===== src/rtl/adder_pkg.sv =====
// Package: adder_pkg
// Shared definitions for the bit-serial adder: default operand width and
// the FSM state encoding used by serial_adder16.
package adder_pkg;

  localparam int DEFAULT_WIDTH = 16;

  typedef enum logic [1:0] {
    S_IDLE = 2'd0,
    S_ADD  = 2'd1,
    S_DONE = 2'd2
  } state_t;

endpackage


===== src/rtl/serial_adder16_full_add1.sv =====
// Module: full_add1
// Purpose: single-bit combinational full adder, the only arithmetic cell of
//          the bit-serial adder. Port order (cout,sum,a,b,cin) matches the
//          companion full_sub1 cell of the subtractor.
// Ports:
//   cout  out  carry out
//   sum   out  sum bit
//   a     in   operand A bit
//   b     in   operand B bit
//   cin   in   carry in
module full_add1 (
  output logic cout,
  output logic sum,
  input  logic a,
  input  logic b,
  input  logic cin
);

  assign sum  = a ^ b ^ cin;
  assign cout = (a & b) | (cin & (a ^ b));

endmodule


===== src/rtl/serial_adder16.sv =====
// Module: serial_adder16
// Purpose: bit-serial ripple adder. Adds two WIDTH-bit operands plus a
//          carry-in, one bit per clock, LSB first, through one full_add1 cell.
//          A start/busy/done handshake talks to the sequencing logic.
// Ports:
//   clk    in   clock, rising edge
//   rst    in   synchronous active-high reset
//   start  in   request, accepted only when busy=0
//   in0    in   operand A, sampled on accepted start
//   in1    in   operand B, sampled on accepted start
//   cin    in   carry-in, sampled on accepted start
//   busy   out  high while the addition is in progress
//   done   out  one-cycle pulse when sum/cout/ovf become valid
//   sum    out  result, stable from done until the next accepted start
//   cout   out  carry out of the MSB
//   ovf    out  signed overflow (carry into MSB xor carry out of MSB)
module serial_adder16
  import adder_pkg::*;
#(
  parameter int WIDTH = DEFAULT_WIDTH
) (
  input  logic             clk,
  input  logic             rst,
  input  logic             start,
  input  logic [WIDTH-1:0] in0,
  input  logic [WIDTH-1:0] in1,
  input  logic             cin,
  output logic             busy,
  output logic             done,
  output logic [WIDTH-1:0] sum,
  output logic             cout,
  output logic             ovf
);

  localparam int CW = $clog2(WIDTH);
  localparam logic [CW-1:0] LAST_BIT = CW'(WIDTH - 1);

  state_t           state;
  logic [WIDTH-1:0] a_reg;
  logic [WIDTH-1:0] b_reg;
  logic [CW-1:0]    cnt;
  logic             carry;
  logic             bit_sum;
  logic             bit_cout;

  full_add1 u_fa (
    .cout (bit_cout),
    .sum  (bit_sum),
    .a    (a_reg[0]),
    .b    (b_reg[0]),
    .cin  (carry)
  );

  // Control FSM and datapath. The result bit enters at the sum MSB so that
  // after WIDTH shifts bit 0 of the result has reached sum[0]. On the last
  // bit the carry register still holds the carry into the MSB, which is what
  // the signed overflow needs alongside the MSB carry out.
  always_ff @(posedge clk) begin
    if (rst) begin
      state <= S_IDLE;
      a_reg <= '0;
      b_reg <= '0;
      cnt   <= '0;
      carry <= 1'b0;
      sum   <= '0;
      cout  <= 1'b0;
      ovf   <= 1'b0;
      busy  <= 1'b0;
      done  <= 1'b0;
    end else begin
      case (state)
        S_IDLE, S_DONE: begin
          done <= 1'b0;
          if (start) begin
            a_reg <= in0;
            b_reg <= in1;
            carry <= cin;
            cnt   <= '0;
            sum   <= '0;
            cout  <= 1'b0;
            ovf   <= 1'b0;
            busy  <= 1'b1;
            state <= S_ADD;
          end else begin
            state <= S_IDLE;
          end
        end

        S_ADD: begin
          a_reg <= a_reg >> 1;
          b_reg <= b_reg >> 1;
          sum   <= {bit_sum, sum[WIDTH-1:1]};
          carry <= bit_cout;
          cnt   <= cnt + CW'(1);
          if (cnt == LAST_BIT) begin
            cout  <= bit_cout;
            ovf   <= carry ^ bit_cout;
            cnt   <= '0;
            busy  <= 1'b0;
            done  <= 1'b1;
            state <= S_DONE;
          end
        end

        default: begin
          busy  <= 1'b0;
          done  <= 1'b0;
          state <= S_IDLE;
        end
      endcase
    end
  end

endmodule


===== config.mk =====
export PLATFORM = asap7
export DESIGN_NAME = serial_adder16
export DESIGN_NICKNAME = d
export VERILOG_FILES = /design/src/rtl/adder_pkg.sv /design/src/rtl/serial_adder16_full_add1.sv /design/src/rtl/serial_adder16.sv
export SDC_FILE = /design/constraint.sdc
export NUM_CORES = 1
export LEC_CHECK = 0
export BUFFER_PORTS_ARGS = -buffer_cell BUFx2_ASAP7_75t_R
export CORE_MARGIN = 1
export CORE_UTILIZATION = 50
export CORNER = BC
export DETAILED_ROUTE_END_ITERATION = 8
export GPL_TIMING_DRIVEN = 0
export PLACE_DENSITY = 0.74
export REMOVE_ABC_BUFFERS = 1
export SYNTH_ARGS = -nofsm -noshare
export SYNTH_HDL_FRONTEND = slang
export SYNTH_HIERARCHICAL = 1
export SYNTH_MINIMUM_KEEP_SIZE = 0
export SYNTH_SLANG_ARGS = --single-unit
export TNS_END_PERCENT = 100

===== constraint.sdc =====
# times in ps, capacitances in fF
create_clock -name clk -period 320 [get_ports clk]
set_input_delay 16 -clock clk [delete_from_list [all_inputs] [get_ports clk]]
set_output_delay 16 -clock clk [all_outputs]
set_load 0.5 [all_outputs]

==> results.ini, run 1 <==
[status]
outcome=complete, no violations

[grt]
grt_pass1_wl_um=1260
grt_pass1_vias=3015
grtUsageTotal_pct=7.74
overflow=0
grt_max_degree=46

[yosys]
synth_top_cell_by_area=DFFHQNx1
yosys-top-cells-area=DFFHQNx1 41%, OA211x2 9.8%, OA21x2 9.6%
avgSynthCellArea_um2=0.136
yosysUniqueCellTypes=32
synth_area_um2=41.5
synth_common_cells=59 x DFFHQNx1, 59 x INVx1, 39 x OA21x2
async_flop_share_pct=0
syn_inst=306
yosysWarnings=33
synth_top_area_share_pct=41.4
ys.flop_type=DFFHQNx1
seq_area_frac_synth_pct=41.4
ys_ff_latch=59

[setup_path]
required_ps=358
critical_path.top_delay_family=flip-flops
critPathCaptureType=flip-flop
crit_buf_inv=0
cp_max_fo=45
worstSetupPathType=flip-flop to flip-flop
crit_slowest_cell=DFFHQNx1
cp-start-kind=flip-flop
slowest_delay_ps=130
crit_chain=NAND2x2, OA21x2, AO221x1
worst_ep_arrival_time_ps=332

[place]
numPortBuffers=55
gp_congestion=0.516
pre_cts_slack_ps=-17.7
dp_hpwl_um=439
dpl_cell_area_um2=44.1
numPlacedInstances=395

[flow_run]
maxCapViolCount=0

[sta]
rsz0062_at_grt=false
worst_pin_slew_ps=247
clock_skew_ps=3.32
hold_viol_final=0
slew_violations=0
slew_headroom_pct=22.7
fmax_mhz=3400
setup_ws_ps=25.9
fin_crit_ps=294
setup_violations=0
period_share_pct=91.9

[cells_and_area]
n_fill_cell=423
drive_above_1_share_pct=51.2
nNetsFinal=413
multi_input_area_um2=18.1
syn_to_final_growth_pct=17.4
fin_util_pct=60.3
fin_cells=447
diodes=0
final-seq-area_um2=17.2
postLayoutCellArea_um2=48.8

[routing]
wl_per_cell_um=1.72
ant_nets=0
vias=3127
first_iter_violations=84
drc=0
routed_wirelength_um=769
dr.pass1.iters=4
viasPerCell=7.00

[floorplan]
die_x_um=11.1
num_rows=33
die_y_um=11.1
start_util_pct=51.4
die_area_um2=123
core_area_um2=80.8
pin_count=56

[power_and_ir_drop]
finalPower_w=0.000648
leakagePower_nw=28.9
vdd_drop_max_uv=3730
p_per_area_mw_per_mm2=13300

[clocking]
clock_sinks=59
cts_buffer_depth=2
tritoncts=done
cts_max_level=3
clkLatencyLatePin_ps=45
cts_root_buf=BUFx2
cts.clk_slew.worst_paths_ps=23
cts_made_buffers=9

[worst_hold_path]
hold_class=input port to flip-flop

==> path summary, 6_finish.rpt <==
| check | from | endpoint | slack (ps) | cells after the start |
|---|---|---|---|---|
| worst min-delay path | rst | cnt[2] | 6 | 4 |
| worst min register to register | sum[0] | sum[0] | 36 | 1 |
| worst max-delay path | state[0] | ovf | 26 | 3 |
| worst max register to register | state[0] | ovf | 26 | 3 |
==> report_power, final <==
part | switching (W) | internal, W
logic | 0.0000428 | 0.0000522
registers | 0.0000104 | 0.000293
clock network | 0.000105 | 0.000144
==> logic make-up after synthesis <==
| logic type | after synthesis | share of synthesized area [%] |
|---|---|---|
| AO/OA/AOI/OAI | 130 | 37.5 |
| buffers and inverters | 95 | 15.0 |
| flip-flops | 59 | 41.4 |
| AND/OR/NAND/NOR | 20 | 5.23 |
| XOR/XNOR | 1 | 0.386 |
| adder cells (fa/ha/maj) | 1 | 0.492 |
==> placed cells by master, fill, tap and decap left out, drive strengths merged <==
cell type,n
DFFHQN,59
OAI22,16
OA221,1
BUF,106
AO211,1
OA31,1
OR4,1
XNOR2,1
OA21,39
OA211,35
AND4,4
AND2,1
AO221,2
FA,1
AND3,6
INV,64
AO32,31
OR5,1
NOR2,4
NAND2,1
AO21,1
AO31,1
AOI21,2
OR3,1
AND5,1
==> worst register-to-register path: cells and delay by family, from the launching register on <==
family          cells  stage delay (ps)
simple gates        1               97
compound gates      2               60
flops               1              130
==> through the flow <==
| step | hold WS (ps) | setup TNS, ps |
|---|---|---|
| 2_1_floorplan | 10.7 | 0 |
| 3_3_place_gp | 31.1 | -305 |
| 3_5_place_dp | 31.0 | -287 |
| 4_1_cts | 1.30 | 0 |
| 5_1_grt | 3.00 | 0 |
| 6_report | 5.58 | 0 |
==> repair_timing <==
item,CTS,global route
setup buffers,0,0
gates resized for setup,1,0
hold buffers,35,1
endpoints found under the setup margin,17,0
endpoints found under the hold margin,34,2
==> per-layer routing <==
metal	track usage, %	vias up	wire [um]
M6	0	0	0
M4	4.34	31	91
M5	2.04	0	19
M7	0	-	0
M3	15.1	191	361
M2	16.5	1666	297
M1	-	1239	-
==> area by class of cell <==
cell class,count,area share [%]
multi-input cells,152,37.1
inverters,63,5.95
well taps,66,3.95
repair buffers,91,13.6
clock buffers,15,3.92
flip-flops and latches,59,35.3
clock inverters,1,0.150
Note: power is estimated with default switching activity, not from simulation.
==> run 2, diff against run 1 <==
Settings changed: GPL_ROUTABILITY_DRIVEN set to 1.
Clock period 320 ps to 290 ps, I/O delays scaled along.
==> results.ini, run 2 (synthesized netlist as in run 1, its figures left out) <==
[grt]
grt_max_degree=46  ; unchanged
overflow=0  ; unchanged
grtUsageTotal_pct=7.76  ; was 7.74%
use_m3_pct=15.2  ; was 15.1%
grt_pass1_vias=3027  ; was 3,015
m4_usage_pct=4.34  ; unchanged
top_usage_layer=M2  ; unchanged
grt_pass1_wl_um=1270  ; was 1260 um
grt_use_m2_pct=16.4  ; was 16.5%

[cells_and_area]
diodes=0  ; unchanged
final_common_cell=BUFx2  ; unchanged
mostFrequentLayoutCells=101 x BUFx2, 59 x INVx1, 57 x DFFHQNx1  ; was 100 x BUFx2, 59 x INVx1, 58 x DFFHQNx1
drive_above_1_share_pct=51.8  ; was 51.2%
nNetsFinal=414  ; was 413
n_fill_cell=422  ; was 423
multi_input_area_um2=18.1  ; about the same
final-seq-area_um2=17.2  ; about the same
syn_to_final_growth_pct=17.7  ; was 17.4%
fin_cells=448  ; was 447

[setup_path]
cp-start-kind=flip-flop  ; unchanged
reg2reg_to=sum[15]  ; was ovf
crit_slowest_cell=DFFHQNx2  ; was DFFHQNx1
critPathCaptureType=flip-flop  ; unchanged
timing.rr.start=state[1]  ; was state[0]
r2r_cells=3  ; unchanged
worst_ep_arrival_time_ps=301  ; was 332 ps
crit_chain=INVx2, OR3x2, OAI22x1  ; was NAND2x2, OA21x2, AO221x1
r2r_setup_slack_ps=22  ; was 26 ps
cp_max_fo=43  ; was 45
required_ps=323  ; was 358 ps
worstSetupPathType=flip-flop to flip-flop  ; unchanged
slowest_delay_ps=92  ; was 130 ps

[clocking]
cts_buffer_depth=2  ; unchanged
cts_made_buffers=9  ; unchanged
cts.clk_slew.worst_paths_ps=23  ; about the same
cts_root_buf=BUFx2  ; unchanged
tritoncts=done  ; unchanged
clkLatencyLatePin_ps=45  ; about the same
cts_max_level=3  ; unchanged
clock_sinks=59  ; unchanged

[power_and_ir_drop]
seqPwrFrac_pct=46.9  ; was 46.8%
vdd_drop_max_uv=4130  ; was 3730 uV
p_per_area_mw_per_mm2=14600  ; was 13,300 mW/mm2
leakagePower_nw=29.1  ; was 28.9 nW
p_int_w=0.000540  ; was 0.000490 W
combPwrFrac_pct=14.6  ; about the same
p_sw_w=0.000175  ; was 0.000159 W
power_switching_share_pct=24.5  ; about the same
finalPower_w=0.000716  ; was 0.000648 W
clkPwrFrac_pct=38.6  ; was 38.5%

[sta]
fin_hold_ws_ps=4.41  ; was 5.58 ps
slew_violations=0  ; unchanged
period_share_pct=92.3  ; was 91.9%
setup_violations=0  ; unchanged
worst_pin_slew_ps=202  ; was 247 ps
hold_viol_final=0  ; unchanged
rsz0062_at_grt=false  ; unchanged
slew_headroom_pct=36.9  ; was 22.7%
fin_crit_ps=268  ; was 294 ps
fmax_mhz=3740  ; was 3400 MHz
clock_skew_ps=3.24  ; was 3.32 ps

[worst_hold_path]
hold_end=cnt[2]  ; unchanged
hold_start=rst  ; unchanged
hold_class=input port to flip-flop  ; unchanged
whs_path_depth=4  ; unchanged

[routing]
dr.pass1.iters=3  ; was 4
first_iter_violations=64  ; was 84
vias=3141  ; was 3,127
ant_nets=0  ; unchanged
viasPerCell=7.01  ; was 7.00
routed_wirelength_um=772  ; was 769 um
drc=0  ; unchanged
wl_per_cell_um=1.72  ; about the same

[floorplan]
die_y_um=11.1  ; unchanged
die_x_um=11.1  ; unchanged
start_util_pct=51.4  ; unchanged
core_area_um2=80.8  ; unchanged
pin_count=56  ; unchanged
num_rows=33  ; unchanged
die_area_um2=123  ; unchanged

[flow_run]
maxCapViolCount=0  ; unchanged

[place]
numPlacedInstances=395  ; unchanged
gp_congestion=0.516  ; unchanged
numPortBuffers=55  ; unchanged
dp_hpwl_um=439  ; unchanged

[status]
outcome=complete, no violations  ; unchanged

-- run 2: cell types whose count changed in the layout (fill, tap and decap cells not counted), sizes merged --
cell / before / now
BUF: 106 / 107
-- run 2: per-layer routing --
metal  up-vias  wire length [um]
M4          33                85
M3         184               357
M1        1241                 -
M6           0                 0
M5           0                20
M7           -                 0
M2        1683               308
-- run 2: through the flow --
step                area, um2  util (%)  setup TNS (ps)  setup slack, ps
global route             48.9      60.4               0             14.6
global placement         44.1      54.6            -819            -48.9
finish                   48.9      60.4               0             22.3
floorplan                38.2         -               0             1.83
detailed placement       44.1      54.6            -798            -47.7
CTS                      48.8      60.3               0            0.768
-- run 2: layout make-up --
type                            instances  share of cell area (%)
Sequential cell                        59                    35.3
Clock buffer                           15                    3.91
Clock inverter                          1                   0.149
Timing Repair Buffer                   92                    13.7
Tap cell                               66                    3.94
Inverter                               63                    5.94
Multi-Input combinational cell        152                    37.1
-- run 2: repair_timing --
action,CTS,global route
endpoints found under the setup margin,17,38
gates resized for setup,2,1
setup buffers,0,0
hold buffers,36,1
hold endpoints to repair,35,1
-- run 2: worst max path at each step --
stage,start,to,slack (ps)
3_3_place_gp,state[1],sum[13],-49
4_1_cts,state[0],ovf,0.8
5_1_grt,state[1],sum[14],15
2_1_floorplan,state[1],done,2
6_report,state[1],sum[15],22
3_5_place_dp,state[1],sum[6],-48
-- run 2: power by group through the flow --
stage                logic, W  registers [W]  clock network (W)
finish               0.000104       0.000335           0.000276
global route         0.000109       0.000336           0.000287
CTS                  0.000105       0.000335           0.000278
detailed placement  0.0000938       0.000347                  0
global placement    0.0000932       0.000347                  0
floorplan           0.0000731       0.000346                  0
-- run 2: worst max-delay path: cells and delay by family, from the launching register on --
family	cells	cell delay, ps
AOI/OAI and AO/OA	1	19
and+or+nand+nor	1	71
buffers and inverters	1	61
DFF	1	92
==> run 3, diff against run 2 <==
==> constraint.sdc (replaced) <==
# times in ps, capacitances in fF
create_clock -name clk -period 285 [get_ports clk]
set_input_delay 42.75 -clock clk [delete_from_list [all_inputs] [get_ports clk]]
set_output_delay 42.75 -clock clk [all_outputs]
set_load 0.5 [all_outputs]
==> results.ini, run 3 (synthesized netlist as in run 1, its figures left out) <==
[sta]
rsz0062_at_grt=false  ; unchanged
fin_crit_ps=264  ; was 268 ps
period_share_pct=92.6  ; was 92.3%
clock_skew_ps=3.26  ; was 3.24 ps
fin_hold_ws_ps=7.98  ; was 4.41 ps
fmax_mhz=3790  ; was 3740 MHz
setup_violations=0  ; unchanged
hold_viol_final=0  ; unchanged
slew_violations=0  ; unchanged
slew_headroom_pct=36.9  ; about the same
worst_pin_slew_ps=202  ; about the same
setup_ws_ps=21.0  ; was 22.3 ps

[cells_and_area]
final_common_cell=BUFx2  ; unchanged
drive_above_1_share_pct=46.7  ; was 51.8%
syn_to_final_growth_pct=11.2  ; was 17.7%
mostFrequentLayoutCells=64 x BUFx2, 59 x INVx1, 57 x DFFHQNx1  ; was 101 x BUFx2, 59 x INVx1, 57 x DFFHQNx1
diodes=0  ; unchanged
nNetsFinal=377  ; was 414
postLayoutCellArea_um2=46.2  ; was 48.9 um2

[setup_path]
required_ps=319  ; was 323 ps
cp_max_fo=43  ; unchanged
critical_path.top_delay_family=flip-flops  ; unchanged
crit_buf_inv=1  ; unchanged
crit_chain=INVx2, OR3x2, OAI22x1  ; unchanged
critPathCaptureType=flip-flop  ; unchanged
worst_ep_arrival_time_ps=298  ; was 301 ps
slowest_delay_ps=92  ; about the same
cp-start-kind=flip-flop  ; unchanged
crit_slowest_cell=DFFHQNx2  ; unchanged
worstSetupPathType=flip-flop to flip-flop  ; unchanged
r2r_setup_slack_ps=21  ; was 22 ps

[place]
pre_cts_slack_ps=-52.7  ; was -47.7 ps
numPortBuffers=55  ; unchanged
gp_congestion=0.516  ; unchanged
dpl_cell_area_um2=44.1  ; unchanged
dp_hpwl_um=439  ; unchanged

[power_and_ir_drop]
power_switching_share_pct=24.5  ; about the same
p_sw_w=0.000176  ; was 0.000175 W
vdd_drop_max_uv=4160  ; was 4130 uV
combPwrFrac_pct=13.3  ; was 14.6%
clkPwrFrac_pct=39.1  ; was 38.6%
p_int_w=0.000541  ; was 0.000540 W
seqPwrFrac_pct=47.6  ; was 46.9%
p_per_area_mw_per_mm2=15500  ; was 14,600 mW/mm2
finalPower_w=0.000717  ; was 0.000716 W
leakagePower_nw=27.5  ; was 29.1 nW

[clocking]
post-cts-setup-buffer-count=0  ; unchanged
clkLatencyLatePin_ps=45  ; about the same
cts_root_buf=BUFx2  ; unchanged
cts_buffer_depth=2  ; unchanged
hold_buffers=0  ; was 36
cts_made_buffers=9  ; unchanged
tritoncts=done  ; unchanged
cts_max_level=3  ; unchanged
cts.clk_slew.worst_paths_ps=23  ; about the same
clock_sinks=59  ; unchanged
post_cts_resized=3  ; was 2

[grt]
grtUsageTotal_pct=7.52  ; was 7.76%
grt_max_degree=46  ; unchanged
grt_pass1_vias=2853  ; was 3,027
grt_pass1_wl_um=1220  ; was 1270 um
overflow=0  ; unchanged

[worst_hold_path]
hold_class=input port to flip-flop  ; unchanged

[routing]
ant_nets=0  ; unchanged
drc=0  ; unchanged
dr.pass1.iters=4  ; was 3
first_iter_violations=78  ; was 64
routed_wirelength_um=745  ; was 772 um
viasPerCell=7.22  ; was 7.01
wl_per_cell_um=1.81  ; was 1.72 um
vias=2967  ; was 3,141

[floorplan]
core_area_um2=80.8  ; unchanged
num_rows=33  ; unchanged
die_area_um2=123  ; unchanged
die_x_um=11.1  ; unchanged
start_util_pct=51.4  ; unchanged
die_y_um=11.1  ; unchanged
pin_count=56  ; unchanged

[flow_run]
maxCapViolCount=0  ; unchanged

[status]
outcome=complete, no violations  ; unchanged

[run 3: power by group through the flow]
stage / combinational, W / clock [W] / sequential [W]
CTS: 0.0000950 / 0.000283 / 0.000341
global route: 0.0000993 / 0.000292 / 0.000342
global placement: 0.0000948 / 0 / 0.000353
floorplan: 0.0000744 / 0 / 0.000352
detailed placement: 0.0000955 / 0 / 0.000353
finish: 0.0000951 / 0.000280 / 0.000341
[run 3: through the flow]
stage	cells	setup TNS (ps)	utilization, %
2_1_floorplan	274	-44.1	-
3_3_place_gp	395	-969	54.6
3_5_place_dp	395	-901	54.6
4_1_cts	411	0	57.1
5_1_grt	411	0	57.1
6_report	411	0	57.1
[run 3: cell type report]
type / count / area [um2]
clock inverters: 1 / 0.0729
repair buffers: 55 / 4.01
flip-flops and latches: 59 / 17.2
inverters: 63 / 2.90
fillers: 431 / 34.7
well taps: 66 / 1.92
multi-input cells: 152 / 18.1
clock buffers: 15 / 1.91
[run 3: final timing paths]
kind	start	to	cells after the start
setup / recovery	state[1]	sum[15]	3
hold / removal	rst	cnt[2]	2
setup reg to reg	state[1]	sum[15]	3
hold reg to reg	sum[0]	sum[0]	1
[run 3: routing by layer]
metal	track usage, %	up-vias	wire length [um]
M7	0	-	0
M6	0	0	0
M2	16.7	1566	294
M3	14.1	206	338
M4	4.08	28	90
M1	-	1167	-
M5	2.14	0	22
